$ cat src/rtl/mult_div_unit.sv
// Iterative MIPS-style HI/LO multiply/divide unit: one shift-add or restoring
// shift-subtract step per clock on operand magnitudes, with sign fix-up at the end.
module mult_div_unit #(
  parameter int DATA_WIDTH = 32
) (
  input  logic                  i_CLK,
  input  logic                  i_RST,
  input  logic                  i_Start,
  input  logic [1:0]            i_Op,
  input  logic [DATA_WIDTH-1:0] i_SrcA,
  input  logic [DATA_WIDTH-1:0] i_SrcB,
  input  logic                  i_HiWrite,
  input  logic                  i_LoWrite,
  input  logic [DATA_WIDTH-1:0] i_WriteData,
  output logic                  o_Busy,
  output logic                  o_Done,
  output logic                  o_DivByZero,
  output logic [DATA_WIDTH-1:0] o_HI,
  output logic [DATA_WIDTH-1:0] o_LO
);

  localparam int CNT_WIDTH = $clog2(DATA_WIDTH) + 1;
  localparam logic [CNT_WIDTH-1:0] LAST_CNT = CNT_WIDTH'(DATA_WIDTH - 1);

  typedef enum logic [1:0] {
    IDLE = 2'd0,
    RUN  = 2'd1,
    FIN  = 2'd2
  } state_t;

  state_t                r_state;
  state_t                w_state_next;
  logic                  w_capture;
  logic                  w_iterate;
  logic                  w_finish;

  logic [CNT_WIDTH-1:0]  r_cnt;
  logic                  r_is_div;
  logic                  r_sign_a;
  logic                  r_sign_b;
  logic                  r_div_zero;
  logic [DATA_WIDTH-1:0] r_acc;
  logic [DATA_WIDTH-1:0] r_mq;
  logic [DATA_WIDTH-1:0] r_mcand;
  logic [DATA_WIDTH-1:0] r_hi;
  logic [DATA_WIDTH-1:0] r_lo;
  logic                  r_done;
  logic                  r_dbz;

  // Operand decode at start: signed ops are MULT (00) and DIV (10).
  logic                  w_signed_op;
  logic                  w_neg_a;
  logic                  w_neg_b;
  logic [DATA_WIDTH-1:0] w_mag_a;
  logic [DATA_WIDTH-1:0] w_mag_b;

  assign w_signed_op = ~i_Op[0];
  assign w_neg_a     = w_signed_op & i_SrcA[DATA_WIDTH-1];
  assign w_neg_b     = w_signed_op & i_SrcB[DATA_WIDTH-1];
  assign w_mag_a     = w_neg_a ? -i_SrcA : i_SrcA;
  assign w_mag_b     = w_neg_b ? -i_SrcB : i_SrcB;

  // Iteration datapath.
  logic [DATA_WIDTH:0]   w_mul_sum;
  logic [DATA_WIDTH:0]   w_mul_step;
  logic [DATA_WIDTH:0]   w_div_shift;
  logic [DATA_WIDTH+1:0] w_div_diff;
  logic                  w_div_borrow;

  assign w_mul_sum    = {1'b0, r_acc} + {1'b0, r_mcand};
  assign w_mul_step   = r_mq[0] ? w_mul_sum : {1'b0, r_acc};
  assign w_div_shift  = {r_acc, r_mq[DATA_WIDTH-1]};
  assign w_div_diff   = {1'b0, w_div_shift} - {2'b00, r_mcand};
  assign w_div_borrow = w_div_diff[DATA_WIDTH+1];

  // Sign correction applied on the FIN edge.
  logic                    w_neg_result;
  logic [2*DATA_WIDTH-1:0] w_prod;
  logic [2*DATA_WIDTH-1:0] w_prod_fixed;
  logic [DATA_WIDTH-1:0]   w_quot;
  logic [DATA_WIDTH-1:0]   w_rem;

  assign w_neg_result = r_sign_a ^ r_sign_b;
  assign w_prod       = {r_acc, r_mq};
  assign w_prod_fixed = w_neg_result ? -w_prod : w_prod;
  assign w_quot       = w_neg_result ? -r_mq : r_mq;
  // With a zero divisor the remainder register ends holding |SrcA|, so this
  // same expression reconstructs the captured dividend for HI.
  assign w_rem        = r_sign_a ? -r_acc : r_acc;

  // NOTE: sequential state uses non-blocking assignments so every register
  // samples pre-edge values regardless of block evaluation order.
  always_ff @(posedge i_CLK or posedge i_RST) begin
    if (i_RST) begin
      r_state <= IDLE;
    end else begin
      r_state <= w_state_next;
    end
  end

  // NOTE: every signal written here gets a default first, so no path can
  // leave one unassigned and infer a latch.
  always_comb begin
    w_state_next = r_state;
    w_capture    = 1'b0;
    w_iterate    = 1'b0;
    w_finish     = 1'b0;
    unique case (r_state)
      IDLE: begin
        if (i_Start) begin
          w_capture    = 1'b1;
          w_state_next = RUN;
        end
      end
      RUN: begin
        w_iterate = 1'b1;
        if (r_cnt == LAST_CNT) begin
          w_state_next = FIN;
        end
      end
      FIN: begin
        w_finish     = 1'b1;
        w_state_next = IDLE;
      end
      default: begin
        w_state_next = IDLE;
      end
    endcase
  end

  always_ff @(posedge i_CLK or posedge i_RST) begin
    if (i_RST) begin
      r_cnt  <= '0;
      r_hi   <= '0;
      r_lo   <= '0;
      r_done <= 1'b0;
      r_dbz  <= 1'b0;
    end else begin
      r_done <= w_finish;
      r_dbz  <= w_finish & r_is_div & r_div_zero;

      if (w_capture) begin
        r_cnt <= '0;
      end else if (w_iterate) begin
        r_cnt <= r_cnt + CNT_WIDTH'(1);
      end

      if (w_finish) begin
        if (r_is_div) begin
          r_hi <= w_rem;
          r_lo <= r_div_zero ? '1 : w_quot;
        end else begin
          {r_hi, r_lo} <= w_prod_fixed;
        end
      end else if (r_state == IDLE) begin
        if (i_HiWrite) begin
          r_hi <= i_WriteData;
        end
        if (i_LoWrite) begin
          r_lo <= i_WriteData;
        end
      end
    end
  end

  // NOTE: working registers carry no reset; they are always loaded on the
  // capture edge before use, and only HI/LO and control are architectural.
  always_ff @(posedge i_CLK) begin
    if (w_capture) begin
      r_is_div   <= i_Op[1];
      r_sign_a   <= w_neg_a;
      r_sign_b   <= w_neg_b;
      r_div_zero <= (i_SrcB == '0);
      r_acc      <= '0;
      r_mq       <= w_mag_a;
      r_mcand    <= w_mag_b;
    end else if (w_iterate) begin
      if (r_is_div) begin
        r_acc <= w_div_borrow ? w_div_shift[DATA_WIDTH-1:0] : w_div_diff[DATA_WIDTH-1:0];
        r_mq  <= {r_mq[DATA_WIDTH-2:0], ~w_div_borrow};
      end else begin
        r_acc <= w_mul_step[DATA_WIDTH:1];
        r_mq  <= {w_mul_step[0], r_mq[DATA_WIDTH-1:1]};
      end
    end
  end

  assign o_Busy      = (r_state != IDLE);
  assign o_Done      = r_done;
  assign o_DivByZero = r_dbz;
  assign o_HI        = r_hi;
  assign o_LO        = r_lo;

endmodule

$ cat config.mk
export PLATFORM = ihp-sg13g2
export DESIGN_NAME = mult_div_unit
export DESIGN_NICKNAME = d
export VERILOG_FILES = /design/src/rtl/mult_div_unit.sv
export SDC_FILE = /design/constraint.sdc
export NUM_CORES = 1
export LEC_CHECK = 0
export BUFFER_PORTS_ARGS = -buffer_cell sg13g2_buf_2
export CORE_ASPECT_RATIO = 1.4
export CORE_MARGIN = 20
export CORE_UTILIZATION = 56
export CTS_CLUSTER_DIAMETER = 30
export DETAILED_ROUTE_END_ITERATION = 16
export MAX_ROUTING_LAYER = Metal4
export PLACE_DENSITY = 0.89
export SYNTH_ARGS = -nofsm -noshare
export SYNTH_HDL_FRONTEND = slang
export SYNTH_SLANG_ARGS = --single-unit
export TNS_END_PERCENT = 100
$ cat constraint.sdc
create_clock -name i_CLK -period 2.37 [get_ports i_CLK]
set_input_delay 0.474 -clock i_CLK [delete_from_list [all_inputs] [get_ports i_CLK]]
set_output_delay 0.474 -clock i_CLK [all_outputs]
set_load 0.02 [all_outputs]
# --- Word-level counts from Yosys, hierarchy flattened ---
# Index checks and enable logic that the tools add are counted.
totals:
  elab_cells: 72
  register_bits: 174
  output_inout_bits: 67
op_classes:
  bitwise_logic: 7
  mux: 29
  n_addsub: 8
  n_reduce_logical: 10
  n_eq_ne: 5
ops:
  columns: ["operator", "count"]
  rows:
  - ["two-way mux 32 bit", 18]
  - ["negation 32 bit", 4]
  - ["two-way mux 64 bit", 1]
  - ["negation 64 bit", 1]
  - ["subtractor 33 x 32 -> 34 bit", 1]
  - ["adder 32 x 32 -> 33 bit", 1]
  - ["two-way mux 33 bit", 1]
  - ["zero test 32 bit", 1]
  - ["two-way mux 6 bit", 2]
  - ["nonzero test 2 bit", 5]
  - ["adder 6 x 1 -> 6 bit, second input constant", 1]
  - ["== test 6 x 5 -> 1 bit, second input constant", 1]
  - ["AND reduction 2 bit", 3]
  - ["AND 1 bit", 4]
  - ["two-way mux 1 bit", 4]
  - ["two-way mux 2 bit", 2]
  - ["!= test 2 bit, second input constant", 2]
  - ["one-hot mux 2 bit (2 select lines)", 1]
  - ["== test 2 x 1 -> 1 bit, second input constant", 1]
  - ["== test 2 bit, second input constant", 1]
  - ["zero test 2 bit", 1]
  - ["inverter 1 bit", 2]
  - ["XOR 1 bit", 1]

# --- Logic depth before layout (Yosys ltp) ---
# Gate-level depths: netlist (run 1).
logic_depth:
  depth_word: 5
  depth_mapped: 20
  mapped_depth_nobuf: 13

# --- Least setup slack after synthesis (run 1) ---
# OpenSTA, ideal clock, no wires.
synth_timing:
  path_kind: "in2reg"
  startpoint: "input i_SrcB[1]"
  endpoint: "register r_div_zero"
  cell_stages: 15
  setup_time_ps: 130
  slack_ps: -168
  t_arrival_ps: 2408
  n_path_buf: 3
  path_cell_list: "buf_1 > nor4_2 > and4_1 > buf_1 > and4_1 > buf_1 > nand4_1 > nor4_2 > and4_1 > nor2b_2 > and4_1 > nand2b_1 > nor3_1 > nand3b_1 > o21ai_1"
synth_via:
  elab_chain_len: 1
synth_lines:
  columns: ["item", "line", "source"]
  rows:
  - ["from (decl)", "11", "input logic [DATA_WIDTH-1:0] i_SrcB,"]
  - ["zero test 32 bit", "173", "r_div_zero <= (i_SrcB == '0);"]
  - ["to (signal assigned)", "173", null]
  - ["to (decl)", "41", "logic r_div_zero;"]
# No other way between the ends.
# A chain may end at the register's enable or synchronous reset.

# --- Worst setup path in the final report (run 1) ---
layout_timing:
  startpoint: "register r_mq[31]"
  endpoint: "register r_acc[20]"
layout_via:
  elab_chain_len: 3
layout_lines:
  columns: ["item", "line", "source"]
  rows:
  - ["from (decl)", "43", "logic [DATA_WIDTH-1:0] r_mq;"]
  - ["from (signal assigned)", "175", "r_mq <= w_mag_a;"]
  - ["from (signal assigned)", "180", "r_mq <= {r_mq[DATA_WIDTH-2:0], ~w_div_borrow};"]
  - ["from (signal assigned)", "183", "r_mq <= {w_mul_step[0], r_mq[DATA_WIDTH-1:1]};"]
  - ["subtractor 33 x 32 -> 34 bit", "73", "assign w_div_diff = {1'b0, w_div_shift} - {2'b00, r_mcand};"]
  - ["two-way mux 32 bit", "179", "r_acc <= w_div_borrow ? w_div_shift[DATA_WIDTH-1:0] : w_div_diff[DATA_WIDTH-1:0];"]
  - ["two-way mux 32 bit", "178", "if (r_is_div) begin"]
  - ["to (signal assigned)", "179", null]
  - ["to (signal assigned)", "182", "r_acc <= w_mul_step[DATA_WIDTH:1];"]
  - ["to (decl)", "42", "logic [DATA_WIDTH-1:0] r_acc;"]
# No other way between the ends.

==> results of run 1 <==
[per-layer routing]
metal / global-route usage, % / vias up / routed length, um
Metal3: 18.1 / 1649 / 29100
Metal4: 2.88 / 0 / 11600
Metal5: - / - / 0
Metal2: 36.7 / 8399 / 36700
Metal1: - / 8434 / -
[cell type report]
type                            count  area (um2)
Clock buffer                       49        1500
Fill cell                        2234       15700
Clock inverter                     14        76.2
Inverter                          120         655
Sequential cell                   174        8540
Timing Repair Buffer              591        4910
Tie cell                          100         726
Multi-Input combinational cell   1660       17000
[registers in the layout, indices dropped and copies added, names as in the netlist, 2 cells and up]
register / count
o_HI: 32
o_LO: 32
r_acc: 32
r_cnt: 6
r_mcand: 32
r_mq: 32
r_state: 2
[cell families (layout without fill, tap and decap cells)]
| family | count (synthesis) | in the layout | share of synthesized area (%) |
|---|---|---|---|
| buffers and inverters | 377 | 774 | 9.58 |
| flip-flops | 174 | 174 | 30.5 |
| other | 1 | 100 | 0.0260 |
| AO/OA/AOI/OAI | 559 | 559 | 19.9 |
| AND/OR/NAND/NOR | 844 | 844 | 26.1 |
| XOR/XNOR | 218 | 218 | 11.3 |
| multiplexers | 39 | 39 | 2.53 |
[power groups by stage]
stage	Sequential [mW]	Combinational, mW	Clock, mW
2_1_floorplan	5.73	6.69	0
3_3_place_gp	6.01	8.93	0
3_5_place_dp	6.05	9.30	0
4_1_cts	6.04	9.64	3.05
5_1_grt	6.15	11.2	3.20
6_report	6.08	10.4	3.08
[worst max path at each step]
stage,depth (start not counted),end
global route,18,r_acc[7]
detailed placement,14,r_mcand[30]
finish,17,r_acc[20]
floorplan,15,r_mq[30]
CTS,18,r_acc[8]
global placement,14,r_mcand[30]
[critical path, delay by kind of cell, from the launching register on]
kind,cells,cell delay (ps)
AND/OR/NAND/NOR,6,710
buffers and inverters,5,630
AO/OA/AOI/OAI,5,600
flip-flops,1,210
XOR/XNOR,1,110
[cell usage after synthesis, types with 7 or more instances]
cell type  number
xor2_1         61
inv_1         119
a22oi_1        44
nand4_1        22
nand3_1        70
nor3_1         65
or2_1          18
nor4_1         32
xnor2_1       157
o21ai_1       271
nor4_2          7
nor2_1        170
and3_1         23
buf_2          25
nor2b_1        42
nand2_1       275
and2_1         40
nand2b_1       40
a21o_1         48
nand3b_1       13
and4_1         12
dfrbpq_1      174
a21oi_1       155
a221oi_1       41
buf_1         222
mux2_1         39
[what timing repair did]
action / 4_1_cts / 5_1_grt
resized for setup: 21 / 51
endpoints found under the setup margin: 48 / 65
pin swaps: 15 / 57
cloned: 0 / 0
setup buffers: 9 / 40
[through the flow]
step / instance area, um2 / total power, mW / utilization (%)
6_report: 33400 / 19.6 / 68.1
2_1_floorplan: 28700 / 12.4 / -
4_1_cts: 32800 / 18.7 / 66.9
5_1_grt: 33400 / 20.5 / 68.1
3_5_place_dp: 31000 / 15.3 / 63.3
3_3_place_gp: 31000 / 14.9 / 63.3
==> summary.md, run 1 <==
| Metric | Value |
|---|---|
| Outcome | complete, but fails checks |
| Violated checks | max-fanout violations, negative setup slack |
| Via Count | 18.5k |
| Final WL | 77,300 um |
| Clk sinks | around 170 |
| Final worst slack | -49.0 ps |
| Tap cells | 0 |
| LEAKAGE | between 1000 and 1500 nW |
| Yosys warning count | 1 |
| Sw Share | 39.9% |
| Detailed Routing Iterations Pass 1 | 7 |
| RR Startpoint | r_mq[31] |
| Most common cell after layout, fill and taps aside | buf_1 |
| Int Power | approximately 12 mW |
| Number of nets with antenna violations after detailed routing | 0 |
| Routability-driven placement congestion ratio | between 0.6 and 0.7 |
| Final period util | 102% |
| Flop-to-flop setup slack | -50 ps |
| Skew-Pair Late Insertion Delay | 390 ps |
| Final Setup Violations | 10 |
| Hold WS | between 300 and 400 ps |
| Hpwl dp | ~60,000 um |
| Number of buffers added on ports | roughly 170 |
| Die W | between 200 and 250 um |
| Overall routing resource usage | between 10% and 20% |
| Slowest stage delay, CP | approximately 210 ps |
| Clk network pwr share | 15.7% |
| Initial Util | a little under three fifths |
| CTS root buf | buf_8 |
| Yosys top cell by area | dfrbpq_1 |
| Vias in the first global route | 16.3k |
| Synth top area share | a little under a third |
| Final Hold Fails | 0 |
| CORE AREA | 0.0491 mm2 |
| Arrival time at the worst endpoint | around 2700 ps |
| Average size of a mapped cell | about 13 um2 |
| Largest fanout on the critical path | 5 |
| Die area | just under 0.07 mm2 |
| Most frequent cells in the layout | buf_1, o21ai_1, nand2_1 |
| ANT cells | 0 |
| # H-tree levels | 5 |
| Max Freq | 413 MHz |
| Combinational Power Share | between 50% and 60% |
| Most used flip-flop cell after synthesis | dfrbpq_1 |
| Die Span Y | between 300 and 400 um |
| Slew headroom | approximately four fifths |
| CTS buffer count | 49 |
| Share of cells above drive strength 1 | around 12% |
| Largest net degree at the start of global routing | 17 |
| Synth Cell Area | ~0.028 mm2 |
| Final net count | roughly 2.8k |
| Inst Count DP | around 2.6k |
| RSZ-0062 raised after global routing | true |
| Max-Cap Viols | 0 |
| Crit Path Category | reg -> reg |
| Worst-path cell chain | nand3b_1 > buf_2 > nand2_2 > nand2_1 > a22oi_1 > a221oi_1 > buf_2 > buf_1 > a21oi_2 > a221oi_1 > buf_1 > nor4_2 > buf_2 > xnor2_1 > nor3_1 > nor4_1 > a221oi_1 |
| Synth Instances | around 2.2k |
| WP data required | roughly 2600 ps |
| Area contributors post-synth | dfrbpq_1, o21ai_1, xnor2_1 |
| Hold Path Depth | 2 |
| Reg2Reg Capture Point | r_acc[20] |
| Worst Reg-to-Reg Cells | 17 |
| Distinct cell type count after synthesis | 35 |
| Vias/cell | between 6 and 7 |
| Worst-Margin Slew | roughly 530 ps |
| Critical Path Source | r_mq[31] |
| Area Overhead vs Synth | 19.6% |
| Pre-CTS WS | -280 ps |
| # hold bufs at CTS | 0 |
| Startpoint Class | register |
| Hold Path Sink | o_LO[13] |
| Worst Skew | ~16 ps |
| Slew Limit Fails | 0 |
| Flop pwr share | between 30% and 40% |
| First DRT Iteration DRCs | 2,127 |
| Std cell rows | just under 70 |
| Non-filler cells, final | 2,708 |
| Initial antenna violation count | 0 |
| NetSw | a little under 8 mW |
| Clock-pin slew on the worst setup and hold paths | 30 ps |
| Hold wc startpoint | o_LO[13] |
| Longest Clk Path Bufs | 3 |
| Boundary pin count | 170 |
| CP endpoint kind | register |
| Slowest-stage cell, CP | dfrbpq_2 |
| CTS tree | built |
| Worst VDD drop | ~26 mV |
| GRT overflow | 0 |
| Max-fanout violation count | 1 |
| DRC | 0 |
| Global-route wire length before repair | around 110,000 um |
| Routed len/inst | 28.6 um |
| Fin Setup TNS | -192 ps |
| Min-delay worst type | reg -> reg |
| Sequential area share after synthesis | between 30% and 40% |
| Power Dens Cells | ~600 mW/mm2 |
| FF+latch count, synth | approximately 170 |
| Period minus WS final | roughly 2400 ps |
No activity file was read; power rests on OpenSTA's default activity.
==> run 2, diff against run 1 <==
--- a/config.mk
+++ b/config.mk
@@ -8,11 +8,13 @@
 export BUFFER_PORTS_ARGS = -buffer_cell sg13g2_buf_2
 export CORE_ASPECT_RATIO = 1.4
 export CORE_MARGIN = 20
-export CORE_UTILIZATION = 56
+export CORE_UTILIZATION = 40
 export CTS_CLUSTER_DIAMETER = 30
 export DETAILED_ROUTE_END_ITERATION = 16
+export GPL_ROUTABILITY_DRIVEN = 1
+export HOLD_SLACK_MARGIN = 0.1
 export MAX_ROUTING_LAYER = Metal4
-export PLACE_DENSITY = 0.89
+export PLACE_DENSITY = 0.69
 export SYNTH_ARGS = -nofsm -noshare
 export SYNTH_HDL_FRONTEND = slang
 export SYNTH_SLANG_ARGS = --single-unit
==> summary.md, run 2 (synthesized netlist as in run 1, its figures left out) <==
| Metric | Value |
|---|---|
| Outcome | complete, but fails checks |
| Violated checks | max-fanout violations, negative setup slack |
| CORE AREA | 0.0690 mm2 |
| Slew Limit Fails | 0 |
| DRC | 0 |
| Initial antenna violation count | 0 |
| Final worst slack | -149 ps |
| Die area | just over 0.09 mm2 |
| Critical Path Source | r_acc[1] |
| WP data required | around 2500 ps |
| Reg2Reg Capture Point | r_acc[27] |
| Flop-to-flop setup slack | -150 ps |
| Final WL | 76,200 um |
| First DRT Iteration DRCs | about 1.4k |
| Total power | ~21 mW |
| ANT cells | 0 |
| Longest Clk Path Bufs | 3 |
| Final net count | about 2.9k |
| RSZ-0062 raised after global routing | true |
| Max-Cap Viols | 0 |
| Largest net degree at the start of global routing | 17 |
| Share of cells above drive strength 1 | 13.0% |
| Routed len/inst | about 28 um |
| Design area | between 0.03 and 0.04 mm2 |
| Max-fanout violation count | 1 |
| CTS tree | built |
| Worst VDD drop | 22.2 mV |
| Inst Count DP | roughly 2.6k |
| Placed cell area | approximately 0.031 mm2 |
| Max Freq | roughly 400 MHz |
| Final period util | 106% |
| Worst setup path end | r_acc[27] |
| Worst Skew | ~13 ps |
| Skew-Pair Late Insertion Delay | about 300 ps |
| Die Span Y | between 300 and 400 um |
| CP endpoint kind | register |
| Largest fanout on the critical path | 4 |
| Power Dens Cells | 599 mW/mm2 |
| Slowest stage delay, CP | about 220 ps |
| Pre-CTS WS | -663 ps |
| Detailed Routing Iterations Pass 1 | 5 |
| # hold bufs at CTS | 0 |
| Startpoint Class | register |
| Most common cell after layout, fill and taps aside | buf_1 |
| GRT overflow | 0 |
| Non-filler cells, final | 2,759 |
| Number of buffers added on ports | approximately 170 |
| Hpwl dp | 61,300 um |
| Period minus WS final | ~2500 ps |
| Die W | approximately 260 um |
| Boundary pin count | between 150 and 200 |
| Area Overhead vs Synth | 24.7% |
| CP delay by family, top | compound AO/OA/AOI/OAI gates |
| Vias/cell | 6.32 |
| Crit Path Category | reg -> reg |
| Global-route wire length before repair | roughly 120,000 um |
| Hold WS | ~300 ps |
| # H-tree levels | 5 |
| Routability-driven placement congestion ratio | ~0.73 |
| WP buf/inv | 7 |
| CTS buffer count | between 40 and 50 |
| Worst-Margin Slew | around 450 ps |
| RR Startpoint | r_acc[1] |
| Final Hold Fails | 0 |
| Arrival time at the worst endpoint | 2690 ps |
| Worst-path cell chain | buf_2 > a22oi_1 > buf_1 > o21ai_1 > a21o_1 > buf_1 > a221oi_1 > o21ai_1 > buf_2 > a21oi_2 > buf_1 > a21oi_2 > or4_1 > nand4_1 > buf_4 > buf_8 > xnor2_1 > and3_1 > o21ai_1 > nand3_1 |
| Most frequent cells in the layout | buf_1, o21ai_1, nand2_1 |
| Fin Setup TNS | -1410 ps |
| Final core occ | roughly half |
| Number of nets with antenna violations after detailed routing | 0 |
| Slowest-stage cell, CP | a221oi_1 |
| Vias in the first global route | between 15k and 20k |
| Overall routing resource usage | approximately 15% |
| Clk sinks | around 170 |
| Min-delay worst type | reg -> reg |
| Slew headroom | ~82% |
| CP Depth | 20 |
| Clock-pin slew on the worst setup and hold paths | ~20 ps |
| Initial Util | about 40% |
| Via Count | around 17k |
| Final Setup Violations | 18 |
| CTS root buf | buf_16 |
| Worst Reg-to-Reg Cells | 20 |
| Std cell rows | slightly above 80 |
| LEAKAGE | between 2000 and 2500 nW |
| Tap cells | 0 |
## run 2: how the worst min path moves through the flow
stage	from	endpoint	slack, ps	cells after the start
6_report	r_cnt[5]	r_state[1]	300	1
5_1_grt	o_LO[11]	o_LO[11]	320	2
4_1_cts	r_cnt[5]	r_state[1]	300	1
3_5_place_dp	o_LO[11]	o_LO[11]	290	2
3_3_place_gp	r_cnt[5]	r_state[1]	280	1
2_1_floorplan	r_cnt[5]	r_state[1]	270	1
## run 2: where the power goes
group	internal, mW	switching (mW)
logic	4.59	6.02
registers	5.39	0.644
clock network	3.01	1.22
## run 2: cell type report
class / count / area [um2]
inverter: 120 / 655
fill: 4107 / 34200
clock inverter: 14 / 76.2
tie: 100 / 726
multi-input combinational: 1660 / 17100
sequential: 174 / 8540
timing repair buffer: 642 / 5510
clock buffer: 49 / 2220
## run 2: what timing repair did
action	4_1_cts	5_1_grt
setup endpoints to repair	32	52
gates resized for setup	24	95
pin swaps	24	86
setup buffers	56	30
## run 2: worst reg2reg max path, stage by stage (launching register included)
cell and delay (ps):
dfrbpq_2 190, buf_2 80, a22oi_1 130, buf_1 120, o21ai_1 100, a21o_1 150, buf_1 70, a221oi_1 220
o21ai_1 140, buf_2 130, a21oi_2 110, buf_1 100, a21oi_2 40, or4_1 200, nand4_1 50, buf_4 110
buf_8 70, xnor2_1 80, and3_1 110, o21ai_1 100, nand3_1 90
## run 2: per-layer routing
layer	track usage [%]	wire, um	part of all wire, %
Metal2	27.9	39000	51
Metal3	15.2	31100	41
Metal4	1.02	6000	7.9
Metal5	-	0	0
